## config.mk

```make
export PLATFORM = ihp-sg13g2
export DESIGN_NAME = mem_arbiter_flat
export DESIGN_NICKNAME = d
export VERILOG_FILES = /design/src/rtl/mem_arbiter_if.sv /design/src/rtl/mem_arbiter.sv /design/src/flat_wrapper.sv
export SDC_FILE = /design/constraint.sdc
export NUM_CORES = 1
export LEC_CHECK = 0
export ABC_AREA = 0
export CORE_AREA = 20 20 83 86
export CTS_CLUSTER_DIAMETER = 40
export DETAILED_ROUTE_END_ITERATION = 10
export DIE_AREA = 0 0 103 106
export DONT_BUFFER_PORTS = 1
export HOLD_SLACK_MARGIN = 0.03
export PLACE_DENSITY = 0.55
export RECOVER_POWER = 50
export SYNTH_ARGS = -nofsm -noshare
export SYNTH_HDL_FRONTEND = slang
export SYNTH_SLANG_ARGS = --single-unit
export TNS_END_PERCENT = 20
```

## constraint.sdc

```tcl
create_clock -name clk -period 1.75 [get_ports clk]
set_input_delay 0.35 -clock clk [delete_from_list [all_inputs] [get_ports clk]]
set_output_delay 0.35 -clock clk [all_outputs]
set_load 0.02 [all_outputs]
```

## src/rtl/mem_arbiter_if.sv

```systemverilog
`default_nettype none
// ============================================================================
//  Module   : mem_arbiter_if
//  Purpose  : Bundles the two client request/response ports (a_*, b_*) and
//             the memory read/write port driven by the arbiter.
//  Modports : slave  - arbiter side. It receives client requests and memory
//                      read data, and drives grants, responses and all
//                      memory control, address and data pins.
//             master - client/memory side. It drives requests and
//                      mem_rd_data, and receives everything else.
//  Revision : 1.0  initial release
// ============================================================================
interface mem_arbiter_if #(
   parameter int DW = 8,
   parameter int AW = 7
);
   // Client A
   logic          a_req;
   logic          a_we;
   logic [AW-1:0] a_addr;
   logic [DW-1:0] a_wdata;
   logic          a_gnt;
   logic          a_rvalid;
   logic [DW-1:0] a_rdata;
   logic          a_err;
   // Client B
   logic          b_req;
   logic          b_we;
   logic [AW-1:0] b_addr;
   logic [DW-1:0] b_wdata;
   logic          b_gnt;
   logic          b_rvalid;
   logic [DW-1:0] b_rdata;
   logic          b_err;
   // Memory
   logic          mem_rd_en;
   logic [AW-1:0] mem_rd_addr;
   logic [DW-1:0] mem_rd_data;
   logic          mem_wr_en;
   logic [AW-1:0] mem_wr_addr;
   logic [DW-1:0] mem_wr_data;

   modport slave (
      input  a_req, a_we, a_addr, a_wdata,
      input  b_req, b_we, b_addr, b_wdata,
      input  mem_rd_data,
      output a_gnt, a_rvalid, a_rdata, a_err,
      output b_gnt, b_rvalid, b_rdata, b_err,
      output mem_rd_en, mem_rd_addr, mem_wr_en, mem_wr_addr, mem_wr_data
   );

   modport master (
      output a_req, a_we, a_addr, a_wdata,
      output b_req, b_we, b_addr, b_wdata,
      output mem_rd_data,
      input  a_gnt, a_rvalid, a_rdata, a_err,
      input  b_gnt, b_rvalid, b_rdata, b_err,
      input  mem_rd_en, mem_rd_addr, mem_wr_en, mem_wr_addr, mem_wr_data
   );
endinterface
`default_nettype wire

```

## src/rtl/mem_arbiter.sv

```systemverilog
`default_nettype none
// ============================================================================
//  Module   : mem_arbiter
//  Purpose  : Two-port round-robin arbiter in front of a single-clock memory
//             that has separate read and write ports. A read and a write
//             from different clients can be granted in the same cycle. Read
//             data is routed back to the client that issued the read, with
//             a fixed latency of one cycle.
//  Ports    : clk    - clock; all state updates on the rising edge
//             rst_n  - asynchronous reset, active low
//             bus    - mem_arbiter_if.slave:
//                        a_/b_ req, we, addr, wdata  (in)
//                        a_/b_ gnt (combinational), rvalid, rdata, err (out)
//                        mem_rd_en/addr, mem_wr_en/addr/data (out)
//                        mem_rd_data (in, valid the cycle after mem_rd_en)
//  Revision : 1.0  initial release
// ============================================================================
module mem_arbiter #(
   parameter int DEPTH = 100,
   parameter int DW    = 8,
   parameter int AW    = $clog2(DEPTH)
) (
   input  wire logic    clk,
   input  wire logic    rst_n,
   mem_arbiter_if.slave bus
);

   // The address is extended by one bit so that DEPTH itself is always
   // representable in the range comparison.
   localparam logic [AW:0] c_depth = DEPTH[AW:0];

   localparam int c_port_a = 0;
   localparam int c_port_b = 1;

   // ---------------------------------------------------------------------
   // Per-port views of the interface (index 0 = A, 1 = B)
   // ---------------------------------------------------------------------
   logic [1:0]    w_req;
   logic [1:0]    w_we;
   logic [AW-1:0] w_addr  [2];
   logic [DW-1:0] w_wdata [2];
   logic [1:0]    w_oor;        // request address is outside 0..DEPTH-1
   logic [1:0]    w_gnt;
   logic [1:0]    w_rd_gnt;     // granted read (any address)
   logic [1:0]    w_rd_mem;     // granted read that touches memory
   logic [1:0]    w_wr_mem;     // granted write that touches memory
   logic [1:0]    w_rvalid;
   logic [1:0]    w_err;
   logic [DW-1:0] w_rdata [2];

   logic          w_conflict;
   logic          r_prio_b;     // 1 = port B wins the next conflict

   assign w_req[c_port_a]   = bus.a_req;
   assign w_req[c_port_b]   = bus.b_req;
   assign w_we[c_port_a]    = bus.a_we;
   assign w_we[c_port_b]    = bus.b_we;
   assign w_addr[c_port_a]  = bus.a_addr;
   assign w_addr[c_port_b]  = bus.b_addr;
   assign w_wdata[c_port_a] = bus.a_wdata;
   assign w_wdata[c_port_b] = bus.b_wdata;

   // ---------------------------------------------------------------------
   // Grant decision
   // Two reads or two writes cannot share the single read or write port.
   // A read and a write to the same address are serialized instead of
   // forwarded, which keeps the read data path a plain memory read.
   // ---------------------------------------------------------------------
   assign w_conflict = (bus.a_we == bus.b_we) || (bus.a_addr == bus.b_addr);

   always_comb begin
      w_gnt = 2'b00;
      // Grants are forced low during reset even though they are combinational.
      if (rst_n) begin
         if (w_req[c_port_a] && w_req[c_port_b]) begin
            if (w_conflict) begin
               w_gnt[c_port_a] = ~r_prio_b;
               w_gnt[c_port_b] = r_prio_b;
            end else begin
               w_gnt = 2'b11;
            end
         end else begin
            w_gnt = w_req;
         end
      end
   end

   // Priority passes to the loser only on a conflict cycle. Single-requester
   // and dual-grant cycles leave it unchanged.
   always_ff @(posedge clk or negedge rst_n) begin
      if (!rst_n) begin
         r_prio_b <= 1'b0;
      end else if (w_req[c_port_a] && w_req[c_port_b] && w_conflict) begin
         r_prio_b <= ~r_prio_b;
      end
   end

   // ---------------------------------------------------------------------
   // Per-port access qualification and response registers
   // ---------------------------------------------------------------------
   generate
      for (genvar p = 0; p < 2; p++) begin : g_port
         logic r_rvalid;
         logic r_from_mem;   // response data comes from the memory read port
         logic r_err;

         assign w_oor[p]    = ({1'b0, w_addr[p]} >= c_depth);
         assign w_rd_gnt[p] = w_gnt[p] & ~w_we[p];
         assign w_rd_mem[p] = w_rd_gnt[p] & ~w_oor[p];
         assign w_wr_mem[p] = w_gnt[p] & w_we[p] & ~w_oor[p];

         // An out-of-range read still completes (rvalid, data 0) so that
         // the client never waits for a response that does not arrive.
         always_ff @(posedge clk or negedge rst_n) begin
            if (!rst_n) begin
               r_rvalid   <= 1'b0;
               r_from_mem <= 1'b0;
               r_err      <= 1'b0;
            end else begin
               r_rvalid   <= w_rd_gnt[p];
               r_from_mem <= w_rd_mem[p];
               r_err      <= w_gnt[p] & w_oor[p];
            end
         end

         assign w_rvalid[p] = r_rvalid;
         assign w_err[p]    = r_err;
         assign w_rdata[p]  = r_from_mem ? bus.mem_rd_data : '0;
      end
   endgenerate

   // ---------------------------------------------------------------------
   // Memory port steering
   // The grant rule never admits two reads or two writes in one cycle, so
   // a simple priority mux selects the single active port. Address and
   // data are zero whenever the corresponding enable is low.
   // ---------------------------------------------------------------------
   always_comb begin
      bus.mem_rd_en   = 1'b0;
      bus.mem_rd_addr = '0;
      if (w_rd_mem[c_port_a]) begin
         bus.mem_rd_en   = 1'b1;
         bus.mem_rd_addr = w_addr[c_port_a];
      end else if (w_rd_mem[c_port_b]) begin
         bus.mem_rd_en   = 1'b1;
         bus.mem_rd_addr = w_addr[c_port_b];
      end
   end

   always_comb begin
      bus.mem_wr_en   = 1'b0;
      bus.mem_wr_addr = '0;
      bus.mem_wr_data = '0;
      if (w_wr_mem[c_port_a]) begin
         bus.mem_wr_en   = 1'b1;
         bus.mem_wr_addr = w_addr[c_port_a];
         bus.mem_wr_data = w_wdata[c_port_a];
      end else if (w_wr_mem[c_port_b]) begin
         bus.mem_wr_en   = 1'b1;
         bus.mem_wr_addr = w_addr[c_port_b];
         bus.mem_wr_data = w_wdata[c_port_b];
      end
   end

   // ---------------------------------------------------------------------
   // Client outputs
   // ---------------------------------------------------------------------
   assign bus.a_gnt    = w_gnt[c_port_a];
   assign bus.a_rvalid = w_rvalid[c_port_a];
   assign bus.a_rdata  = w_rdata[c_port_a];
   assign bus.a_err    = w_err[c_port_a];

   assign bus.b_gnt    = w_gnt[c_port_b];
   assign bus.b_rvalid = w_rvalid[c_port_b];
   assign bus.b_rdata  = w_rdata[c_port_b];
   assign bus.b_err    = w_err[c_port_b];

endmodule
`default_nettype wire

```

## src/flat_wrapper.sv

```systemverilog
// flat-port wrapper written by rule: the top's interface ports become plain ports
module mem_arbiter_flat 
#(
   parameter int DEPTH = 100,
   parameter int DW    = 8,
   parameter int AW    = $clog2(DEPTH)
)
  (clk, rst_n, bus_a_req, bus_a_we, bus_a_addr, bus_a_wdata, bus_b_req, bus_b_we, bus_b_addr, bus_b_wdata, bus_mem_rd_data, bus_a_gnt, bus_a_rvalid, bus_a_rdata, bus_a_err, bus_b_gnt, bus_b_rvalid, bus_b_rdata, bus_b_err, bus_mem_rd_en, bus_mem_rd_addr, bus_mem_wr_en, bus_mem_wr_addr, bus_mem_wr_data);
  mem_arbiter_if #(.DW(DW), .AW(AW)) bus_i ();
  input  wire logic clk;
  input  wire logic rst_n;
  input wire logic [$bits(bus_i.a_req)-1:0] bus_a_req;
  input wire logic [$bits(bus_i.a_we)-1:0] bus_a_we;
  input wire logic [$bits(bus_i.a_addr)-1:0] bus_a_addr;
  input wire logic [$bits(bus_i.a_wdata)-1:0] bus_a_wdata;
  input wire logic [$bits(bus_i.b_req)-1:0] bus_b_req;
  input wire logic [$bits(bus_i.b_we)-1:0] bus_b_we;
  input wire logic [$bits(bus_i.b_addr)-1:0] bus_b_addr;
  input wire logic [$bits(bus_i.b_wdata)-1:0] bus_b_wdata;
  input wire logic [$bits(bus_i.mem_rd_data)-1:0] bus_mem_rd_data;
  output wire logic [$bits(bus_i.a_gnt)-1:0] bus_a_gnt;
  output wire logic [$bits(bus_i.a_rvalid)-1:0] bus_a_rvalid;
  output wire logic [$bits(bus_i.a_rdata)-1:0] bus_a_rdata;
  output wire logic [$bits(bus_i.a_err)-1:0] bus_a_err;
  output wire logic [$bits(bus_i.b_gnt)-1:0] bus_b_gnt;
  output wire logic [$bits(bus_i.b_rvalid)-1:0] bus_b_rvalid;
  output wire logic [$bits(bus_i.b_rdata)-1:0] bus_b_rdata;
  output wire logic [$bits(bus_i.b_err)-1:0] bus_b_err;
  output wire logic [$bits(bus_i.mem_rd_en)-1:0] bus_mem_rd_en;
  output wire logic [$bits(bus_i.mem_rd_addr)-1:0] bus_mem_rd_addr;
  output wire logic [$bits(bus_i.mem_wr_en)-1:0] bus_mem_wr_en;
  output wire logic [$bits(bus_i.mem_wr_addr)-1:0] bus_mem_wr_addr;
  output wire logic [$bits(bus_i.mem_wr_data)-1:0] bus_mem_wr_data;
  assign bus_i.a_req = bus_a_req;
  assign bus_i.a_we = bus_a_we;
  assign bus_i.a_addr = bus_a_addr;
  assign bus_i.a_wdata = bus_a_wdata;
  assign bus_i.b_req = bus_b_req;
  assign bus_i.b_we = bus_b_we;
  assign bus_i.b_addr = bus_b_addr;
  assign bus_i.b_wdata = bus_b_wdata;
  assign bus_i.mem_rd_data = bus_mem_rd_data;
  assign bus_a_gnt = bus_i.a_gnt;
  assign bus_a_rvalid = bus_i.a_rvalid;
  assign bus_a_rdata = bus_i.a_rdata;
  assign bus_a_err = bus_i.a_err;
  assign bus_b_gnt = bus_i.b_gnt;
  assign bus_b_rvalid = bus_i.b_rvalid;
  assign bus_b_rdata = bus_i.b_rdata;
  assign bus_b_err = bus_i.b_err;
  assign bus_mem_rd_en = bus_i.mem_rd_en;
  assign bus_mem_rd_addr = bus_i.mem_rd_addr;
  assign bus_mem_wr_en = bus_i.mem_wr_en;
  assign bus_mem_wr_addr = bus_i.mem_wr_addr;
  assign bus_mem_wr_data = bus_i.mem_wr_data;
  mem_arbiter #(.DEPTH(DEPTH), .DW(DW), .AW(AW)) u_core (.clk(clk), .rst_n(rst_n), .bus(bus_i));
endmodule
```

==> results of run 1 <==
==> per-layer routing <==
metal   GRT usage  part of all wire
Metal4          0             0.015
Metal2      0.151              0.48
Metal5          0                 0
Metal3      0.103              0.50
==> final cells by class <==
type | instances | area, um2
Clock inverter | 1 | 5.44
Fill cell | 237 | 1950
Inverter | 18 | 98.0
Sequential cell | 7 | 343
Timing Repair Buffer | 42 | 354
Clock buffer | 3 | 27.2
Multi-Input combinational cell | 103 | 1000
==> worst max path at each step <==
stage                             start                  to  slack [ns]
after global placement    bus_a_addr[4]  bus_mem_wr_addr[4]        0.06
after global routing      bus_a_addr[0]  bus_mem_rd_addr[5]       -0.02
after floorplan           bus_b_addr[4]  bus_mem_wr_addr[4]       -0.05
after detailed placement  bus_a_addr[0]  bus_mem_wr_data[6]       0.005
after CTS                 bus_a_addr[0]  bus_mem_wr_data[6]       0.007
final                     bus_a_addr[0]  bus_mem_wr_addr[5]        0.05
==> power by group through the flow <==
stage	clock network [uW]	logic, uW	registers [uW]
global placement	0	141	257
global route	81.6	163	257
detailed placement	0	144	257
finish	72.2	149	254
floorplan	0	106	253
CTS	74.3	144	255
==> kinds of logic (layout without fill, tap and decap cells) <==
logic type / count (synthesis) / in the layout / share of synthesized area
XOR/XNOR: 9 / 9 / 0.0857
buffers and inverters: 24 / 64 / 0.125
AND/OR/NAND/NOR: 65 / 65 / 0.375
AO/OA/AOI/OAI: 29 / 29 / 0.189
flip-flops: 7 / 7 / 0.225
==> flip-flops by register name (all words and copies together) (netlist names) <==
register	flops
u_core.bus.a_err	1
u_core.bus.a_rvalid	1
u_core.bus.b_err	1
u_core.bus.b_rvalid	1
u_core.g_port.r_from_mem	2
u_core.r_prio_b	1
==> critical path, delay by kind of cell <==
family,cells,cell delay [ns]
compound gates,2,0.31
xor+xnor,1,0.13
buf+inv,3,0.31
simple gates,2,0.25
==> synth_stat cells (all sizes together) (2+ instances only) <==
master  number  area share
nand2       25        0.12
o21ai       23        0.14
and2        18        0.11
inv         18       0.064
dfrbpq       7        0.23
xor2         7       0.067
buf          6       0.061
nand3        5       0.030
a221oi       3       0.029
nand2b       3       0.018
nor2         3       0.014
nor3         3       0.018
nor4         3       0.029
a21o         2       0.017
nand3b       2       0.017
xnor2        2       0.019
==> through the flow <==
stage / utilization / setup WS, ns
after global placement: 0.465 / 0.0622
after detailed placement: 0.465 / 0.00452
after floorplan: - / -0.0458
after CTS: 0.474 / 0.00708
after global routing: 0.485 / -0.0228
final: 0.485 / 0.0485
==> what timing repair did <==
| item | in CTS | in global routing |
|---|---|---|
| setup buffers | 0 | 4 |
| endpoints found under the hold margin | 0 | 0 |
| resized for setup | 0 | 5 |
| endpoints found under the setup margin | 0 | 24 |
==> flow_metrics.env, run 1 <==
export IMPL_final_period_utilization=0.972
export IMPL_cpPeakStageDelay_ns=0.21
export IMPL_r2r_end="u_core.g_port[0].r_from_mem"
export IMPL_clock_sinks=7
export IMPL_p_int_uw=336
export IMPL_rsz0062_at_grt="yes"
export IMPL_ctsHtreeMaxLevel=1
export IMPL_clk_pin_slew_worst_paths_ns=0.05
export IMPL_min_to="u_core.bus.a_rvalid"
export IMPL_hp_start="bus_a_we"
export IMPL_arrival_ns=1.35
export IMPL_setup_tns_ns=0
export IMPL_drv_cap=0
export IMPL_clockPowerShare=0.152
export IMPL_final_max_slew_viol_count=0
export IMPL_grt_antenna_before_repair=0
export IMPL_dp_cells=167
export IMPL_crit_type="input port to primary output"
export IMPL_synth_nets=178
export IMPL_clockRootBuffer="buf_2"
export IMPL_path_cells="xor2_1, nor4_1, a221oi_1, nand3_1, buf_1, buf_1, o21ai_1, buf_2"
export IMPL_cp_end_kind="primary output"
export IMPL_combPwrFrac=0.313
export IMPL_finalClockSkew_ns=0.00204
export IMPL_grt_overflow=0
export IMPL_hold_path_depth=1
export IMPL_vias=991
export IMPL_cp_max_fo=4
export IMPL_ys_warnings_count=1
export IMPL_crit_top_cell="buf_1"
export IMPL_drive_above_1_share=0.190
export IMPL_route_metal4_wl_um=78
export IMPL_boundaryPins=90
export IMPL_numPortBuffers=0
export IMPL_swShare=0.294
export IMPL_cts_max_path_buffers=2
export IMPL_r2r_slack_ns=0.72
export IMPL_grt_pass1_vias=1003
export IMPL_sequentialPowerShare=0.535
export IMPL_die_x_um=103
export IMPL_wl_per_cell_um=29.0
export IMPL_grt_max_degree=12
export IMPL_antenna_cells=0
export IMPL_syn2layout_area_growth_pct=20.0
export IMPL_setup_viol=0
export IMPL_powerDensity_mw_per_mm2=260
export IMPL_crit_required_ns=1.40
export IMPL_ys_types=24
export IMPL_max_clock_freq_ghz=0.588
export IMPL_synth_cells=134
export IMPL_syn_cell_area_mm2=0.00152
export IMPL_ys_ff_latch=7
export IMPL_core_area_mm2=0.00377
export IMPL_final_common_cell="buf_2"
export IMPL_grt_pass1_wl_mm=7.25
export IMPL_drc=0
export IMPL_cp_slowest_cell="a221oi_1"
export IMPL_worstSkewPairLatency_ns=0.15
export IMPL_start_util=0.404
export IMPL_p_sw_uw=140
export IMPL_num_rows=16
export IMPL_worst_slew_pin_slew_ns=0.201
export IMPL_dpl_cell_area_mm2=0.00175
export IMPL_synth_main_ff_cell="dfrbpq_1"
export IMPL_cts_hold_buf=0
export IMPL_avgSynthCellArea_um2=11.4
export IMPL_reg2regPathDepth=7
export IMPL_hold_violations=0
export IMPL_metal3_length_mm=2.53
export IMPL_startpoint_type="input port"
export IMPL_ys_seq_area_frac=0.225
export IMPL_fin_area_mm2=0.00183
export IMPL_status="finished, final reports clean"
export IMPL_grt_usage=0.0618
export IMPL_taps=0
export IMPL_drv_fanout=0
export IMPL_fin_total_pwr_uw=476
export IMPL_die_h_um=106
export IMPL_hpwl_mm=4.44
export IMPL_gp_congestion=0.678
export IMPL_wl_metal2_mm=2.44
export IMPL_hold_slack_ns=0.247
export IMPL_die_area_mm2=0.0109
export IMPL_first_pass_iters=4
export IMPL_peakVddDrop_mv=0.459
export IMPL_wl_mm=5.05
export IMPL_numCtsBuffers=3
export IMPL_p_leak_uw=0.129
export IMPL_r2r_start="u_core.r_prio_b"
export IMPL_hp_class="input port to register"
export IMPL_mostFrequentLayoutCells="buf_2 (30), nand2_1 (25), o21ai_1 (23), inv_1 (19), and2_1 (18)"
export IMPL_max_slew_margin=0.920
export IMPL_layout_cells_non_filler=174
export IMPL_fin_nets=219
export IMPL_tritoncts="built"
export IMPL_ant_nets=0
export IMPL_via_per_inst=5.70
export IMPL_min_period_ns=1.70
export IMPL_drt_iter0_markers=77
(Power assumes the default switching activity.)
==> run 2, diff against run 1 <==
--- a/config.mk
+++ b/config.mk
@@ -5,14 +5,14 @@
 export SDC_FILE = /design/constraint.sdc
 export NUM_CORES = 1
 export LEC_CHECK = 0
-export ABC_AREA = 0
+export ABC_AREA = 1
 export CORE_AREA = 20 20 83 86
 export CTS_CLUSTER_DIAMETER = 40
 export DETAILED_ROUTE_END_ITERATION = 10
 export DIE_AREA = 0 0 103 106
 export DONT_BUFFER_PORTS = 1
 export HOLD_SLACK_MARGIN = 0.03
-export PLACE_DENSITY = 0.55
+export PLACE_DENSITY = 0.56
 export RECOVER_POWER = 50
 export SYNTH_ARGS = -nofsm -noshare
 export SYNTH_HDL_FRONTEND = slang
==> run 2 against run 1 <==
Critical path depth up 4; die area unchanged; utilization down 1.3 points; synthesized cell count up 16%; clock skew down 0.0020 ns; worst hold slack better by 0.034 ns; flip-flop and latch count unchanged; setup slack better by 0.089 ns; sequential share of layout area up 0.54 points; clock-buffer cell count unchanged; via count down 4.5%; non-clock buffer count down 15; largest cell class unchanged.
==> flow_metrics.env, run 2 <==
export IMPL_status="finished, final reports clean"
export IMPL_fin_total_pwr_uw=448
export IMPL_cp_max_fo=5
export IMPL_grt_antenna_before_repair=0
export IMPL_cp_end_kind="primary output"
export IMPL_die_area_mm2=0.0109
export IMPL_grt_pass1_wl_mm=6.78
export IMPL_drt_iter0_markers=46
export IMPL_r2r_slack_ns=0.98
export IMPL_crit_top_cell="nand2_1"
export IMPL_r2r_start="u_core.r_prio_b"
export IMPL_numCtsBuffers=3
export IMPL_p_int_uw=323
export IMPL_startpoint_type="input port"
export IMPL_start_util=0.410
export IMPL_synth_cells=156
export IMPL_drive_above_1_share=0.163
export IMPL_first_pass_iters=4
export IMPL_cts_max_path_buffers=2
export IMPL_grt_usage=0.0570
export IMPL_cpPeakStageDelay_ns=0.14
export IMPL_hpwl_mm=4.22
export IMPL_path_cells="xnor2_1, nand2_1, nor2_1, nand2_1, nand2_2, nand3_1, nand2_2, nor2_2, buf_2, nand2_1, o21ai_1, buf_2"
export IMPL_synth_area_top_cells="nand2_1 (25%), dfrbpq_1 (22%), inv_1 (14%), o21ai_1 (9.4%), nand3_1 (7.0%)"
export IMPL_cts_hold_buf=0
export IMPL_wl_per_cell_um=25.2
export IMPL_min_to="u_core.bus.a_rvalid"
export IMPL_final_period_utilization=0.921
export IMPL_antenna_cells=0
export IMPL_grt_overflow=0
export IMPL_boundaryPins=90
export IMPL_die_h_um=106
export IMPL_dpl_cell_area_mm2=0.00171
export IMPL_sequentialPowerShare=0.561
export IMPL_clock_sinks=7
export IMPL_avgSynthCellArea_um2=9.91
export IMPL_yosysTopAreaCell="nand2_1"
export IMPL_max_slew_margin=0.898
export IMPL_ctsHtreeMaxLevel=1
export IMPL_arrival_ns=1.26
export IMPL_clk_pin_slew_worst_paths_ns=0.04
export IMPL_synth_nets=200
export IMPL_peakVddDrop_mv=0.683
export IMPL_crit_buf_inv=2
export IMPL_worst_path_dominant_cell_family="simple AND/OR/NAND/NOR gates"
export IMPL_fin_area_mm2=0.00178
export IMPL_grt_metal2_usage=0.149
export IMPL_crit_required_ns=1.40
export IMPL_swShare=0.279
export IMPL_use_metal4=0
export IMPL_mostFrequentLayoutCells="nand2_1 (54), inv_1 (40), buf_2 (18), o21ai_1 (16), nand3_1 (12)"
export IMPL_worstSkewPairLatency_ns=0.14
export IMPL_core_area_mm2=0.00377
export IMPL_max_clock_freq_ghz=0.620
export IMPL_grt_pass1_vias=920
export IMPL_final_util=0.471
export IMPL_clockPowerShare=0.150
export IMPL_cp_slowest_cell="nor2_2"
export IMPL_vias=946
export IMPL_hold_violations=0
export IMPL_setup_tns_ns=0
export IMPL_r2r_end="u_core.g_port[0].r_from_mem"
export IMPL_syn_cell_area_mm2=0.00155
export IMPL_hp_start="bus_a_we"
export IMPL_largest_reg_flops=2
export IMPL_die_x_um=103
export IMPL_taps=0
export IMPL_setup_viol=0
export IMPL_fin_nets=229
export IMPL_num_rows=16
export IMPL_crit_type="input port to primary output"
export IMPL_ys_warnings_count=1
export IMPL_gp_congestion=0.600
export IMPL_drv_fanout=0
export IMPL_synth_most_common_cell="nand2_1"
export IMPL_busiest_layer="Metal2"
export IMPL_tritoncts="built"
export IMPL_worst_slew_pin_slew_ns=0.257
export IMPL_rsz0062_at_grt="no"
export IMPL_ys_seq_area_frac=0.222
export IMPL_final_common_cell="nand2_1"
export IMPL_grt_use_metal3=0.0885
export IMPL_syn2layout_area_growth_pct=15.0
export IMPL_grt_max_degree=10
export IMPL_ys_ff_latch=7
export IMPL_min_period_ns=1.61
export IMPL_combPwrFrac=0.289
export IMPL_wl_mm=4.64
export IMPL_finalClockSkew_ns=0.0000858
export IMPL_numPortBuffers=0
export IMPL_reg2regPathDepth=7
export IMPL_drv_cap=0
export IMPL_ys_types=18
export IMPL_hp_class="input port to register"
export IMPL_synthTopCellsByCount="nand2_1 (54), inv_1 (39), o21ai_1 (16)"
export IMPL_via_per_inst=5.14
export IMPL_hold_path_depth=1
export IMPL_drc=0
export IMPL_clockRootBuffer="buf_2"
export IMPL_p_leak_uw=0.127
export IMPL_largest_register="u_core.g_port.r_from_mem"
export IMPL_nFillCells=264
export IMPL_powerDensity_mw_per_mm2=252
export IMPL_ant_nets=0
export IMPL_p_sw_uw=125
export IMPL_final_max_slew_viol_count=0
export IMPL_synth_main_ff_cell="dfrbpq_1"
export IMPL_synth_top_area_frac=0.254
## run 2: cell count changes after synthesis, sizes merged, moves of 3 or more
cell    change
inv        +22
nand3       +7
and2       -18
o21ai       -7
a221oi      -3
xnor2       +5
xor2        -5
nor4        -3
buf         -3
nor2        +4
nand2      +32
## run 2: final cells by class
type	count	area, um2	area share
timing repair buffer	27	254	0.143
sequential	7	343	0.193
clock buffer	3	27.2	0.0153
inverter	40	220	0.123
multi-input combinational	106	929	0.522
clock inverter	1	5.44	0.00306
## run 2: layer usage
layer,wire length [um],part of all wire,vias up
Metal1,-,-,521
Metal3,2060,0.44,13
Metal5,0,0,-
Metal4,33,0.0071,0
Metal2,2540,0.55,412
## run 2: logic make-up (layout without fill, tap and decap cells)
kind of cell / Yosys count / in the layout / synth area share
AND/OR/NAND/NOR: 80 / 80 / 0.413
buffers and inverters: 43 / 71 / 0.177
AO/OA/AOI/OAI: 17 / 17 / 0.103
XOR/XNOR: 9 / 9 / 0.0845
flip-flops: 7 / 7 / 0.222
## run 2: timing repair
| item | 4_1_cts | 5_1_grt |
|---|---|---|
| setup buffers | 0 | 3 |
| endpoints found under the setup margin | 0 | 8 |
| resized for setup | 0 | 2 |
## run 2: stage by stage
stage	std cells	hold WS (ns)	setup slack [ns]
floorplan	156	0.270	0.189
global placement	177	0.283	0.153
detailed placement	177	0.289	0.0882
CTS	181	0.280	0.0831
global route	184	0.276	0.00152
finish	184	0.281	0.138
## run 2: worst max path at each step
stage                   from            endpoint  slack, ns  cells past startpoint
2_1_floorplan  bus_b_addr[2]  bus_mem_wr_addr[4]       0.19                     11
3_3_place_gp   bus_b_addr[2]  bus_mem_rd_addr[2]       0.15                     11
3_5_place_dp   bus_b_addr[2]  bus_mem_wr_data[2]       0.09                     12
4_1_cts        bus_b_addr[2]  bus_mem_wr_data[2]       0.08                     12
5_1_grt        bus_b_addr[6]  bus_mem_wr_addr[6]      0.002                     12
6_report       bus_b_addr[2]  bus_mem_wr_addr[6]       0.14                     12
## run 2: power by group through the flow
stage / sequential (uW) / clock, uW / combinational (uW)
5_1_grt: 254 / 74.7 / 144
3_5_place_dp: 253 / 0 / 129
2_1_floorplan: 251 / 0 / 97.3
3_3_place_gp: 254 / 0 / 127
4_1_cts: 251 / 69.5 / 128
6_report: 251 / 67.2 / 130
==> run 3, diff against run 2 <==
--- a/config.mk
+++ b/config.mk
@@ -12,7 +12,7 @@
 export DIE_AREA = 0 0 103 106
 export DONT_BUFFER_PORTS = 1
 export HOLD_SLACK_MARGIN = 0.03
-export PLACE_DENSITY = 0.56
+export PLACE_DENSITY = 0.58
 export RECOVER_POWER = 50
 export SYNTH_ARGS = -nofsm -noshare
 export SYNTH_HDL_FRONTEND = slang
==> constraint.sdc (replaced) <==
create_clock -name clk -period 1.4 [get_ports clk]
set_input_delay 0.28 -clock clk [delete_from_list [all_inputs] [get_ports clk]]
set_output_delay 0.28 -clock clk [all_outputs]
set_load 0.02 [all_outputs]
==> run 3 against run 2 <==
The run now ends with negative setup slack unresolved; non-clock buffer count grew 6; via count increased by 6.6%; critical path depth unchanged; cell area increased by 7.6%; utilization up 3.6 points; sequential share of layout area is 1.4 points lower; sequential power is 25% higher; critical path type unchanged.
==> flow_metrics.env, run 3 (synthesized netlist as in run 2, its figures left out) <==
export IMPL_first_pass_iters=4
export IMPL_grt_pass1_vias=1039
export IMPL_violations="negative setup slack"
export IMPL_final_max_slew_viol_count=0
export IMPL_mostFrequentLayoutCells="inv_1 (39), nand2_1 (37), buf_2 (23), nand2_2 (20), o21ai_1 (16)"
export IMPL_fin_nets=235
export IMPL_die_area_mm2=0.0109
export IMPL_num_rows=16
export IMPL_grt_usage=0.0622
export IMPL_p_leak_uw=0.119
export IMPL_hp_class="input port to register"
export IMPL_largest_register="u_core.g_port.r_from_mem"
export IMPL_dp_cells=183
export IMPL_gp_congestion=0.590
export IMPL_cp_end_kind="primary output"
export IMPL_antenna_cells=0
export IMPL_die_x_um=103
export IMPL_cts_max_path_buffers=2
export IMPL_drv_cap=0
export IMPL_grt_antenna_before_repair=0
export IMPL_tritoncts="built"
export IMPL_core_area_mm2=0.00377
export IMPL_drive_above_1_share=0.289
export IMPL_max_clock_freq_ghz=0.687
export IMPL_layout_cells_non_filler=190
export IMPL_cp_max_fo=5
export IMPL_ctsHtreeMaxLevel=1
export IMPL_wl_mm=4.94
export IMPL_drt_iter0_markers=62
export IMPL_status="finished, violations left"
export IMPL_drc=0
export IMPL_peakVddDrop_mv=2.24
export IMPL_via_per_inst=5.31
export IMPL_setup_tns_ns=-0.717
export IMPL_cts_hold_buf=0
export IMPL_clockRootBuffer="buf_2"
export IMPL_powerDensity_mw_per_mm2=301
export IMPL_crit_required_ns=1.12
export IMPL_worstSetupStartpoint="bus_b_addr[1]"
export IMPL_syn2layout_area_growth_pct=23.7
export IMPL_largest_reg_flops=2
export IMPL_rsz0062_at_grt="yes"
export IMPL_clk_pin_slew_worst_paths_ns=0.04
export IMPL_hp_start="bus_a_we"
export IMPL_wl_per_cell_um=26.0
export IMPL_r2r_start="u_core.r_prio_b"
export IMPL_worst_slew_pin_slew_ns=0.252
export IMPL_numCtsBuffers=3
export IMPL_setup_viol=21
export IMPL_ant_nets=0
export IMPL_hold_violations=0
export IMPL_drv_fanout=0
export IMPL_die_h_um=106
export IMPL_finalClockSkew_ns=0.00135
export IMPL_boundaryPins=90
export IMPL_setup_ws_ns=-0.0565
export IMPL_hold_slack_ns=0.208
export IMPL_final_util=0.507
export IMPL_arrival_ns=1.18
export IMPL_startpoint_type="input port"
export IMPL_crit_type="input port to primary output"
export IMPL_final_common_cell="inv_1"
export IMPL_taps=0
export IMPL_grt_overflow=0
export IMPL_grt_pass1_wl_mm=7.38
export IMPL_clock_sinks=7
export IMPL_min_period_ns=1.46
export IMPL_grt_max_degree=10
export IMPL_start_util=0.410
export IMPL_vias=1008
export IMPL_worstSkewPairLatency_ns=0.14
export IMPL_final_period_utilization=1.04
export IMPL_numPortBuffers=0
export IMPL_hpwl_mm=4.39
export IMPL_max_slew_margin=0.900
[run 3: cell types whose count changed in the layout (fill, tap and decap cells not counted), sizes merged]
| cell | previous run | this run |
|---|---|---|
| buf | 30 | 36 |
[run 3: stage by stage]
step | instance area [um2] | total power, uW | setup slack, ns
finish | 1910 | 576 | -0.0565
detailed placement | 1780 | 486 | -0.0580
global route | 1910 | 612 | -0.162
floorplan | 1550 | 437 | -0.00819
CTS | 1870 | 576 | -0.0361
global placement | 1780 | 482 | -0.0414
[run 3: metal layers]
layer   GRT usage  share of wire  routed length, um
Metal5          0              0                  0
Metal4          0          0.016                 81
Metal2      0.166           0.54               2640
Metal3     0.0935           0.45               2210
[run 3: worst max-delay path, cell delays in order]
cell	delay [ns]
xnor2_1	0.10
nand2_1	0.07
nor2_2	0.04
nand2_2	0.03
nand2_2	0.06
nand3_1	0.07
nand2_2	0.06
nor2_2	0.12
buf_2	0.13
nand2_1	0.05
o21ai_1	0.04
buf_2	0.12
[run 3: cell type report]
cell class              count  area, um2
repair buffers             33        308
multi-input cells         106       1000
inverters                  40        225
clock inverters             1       5.44
fillers                   267       1860
flip-flops and latches      7        343
clock buffers               3       27.2
[run 3: power breakdown]
| part | total, uW | internal [uW] | switching (uW) |
|---|---|---|---|
| Clock | 84.9 | 44.3 | 40.5 |
| Combinational | 176 | 67.4 | 109 |
| Sequential | 315 | 299 | 15.3 |
[run 3: timing repair]
action,4_1_cts,5_1_grt
gates cloned,0,0
resized for setup,13,11
setup buffers,3,0
pin swaps,2,7
setup endpoints to repair,21,24
[run 3: worst paths after layout]
path / to / slack, ns / cells after the start
setup / recovery: bus_mem_wr_data[7] / -0.06 / 12
hold / removal: u_core.bus.a_rvalid / 0.21 / 1
setup reg to reg: u_core.g_port[0].r_from_mem / 0.65 / 7
hold reg to reg: u_core.r_prio_b / 0.30 / 1
max in group asynchronous: u_core.bus.b_err / 1.15 / 0
min in group asynchronous: u_core.r_prio_b / 0.23 / 0
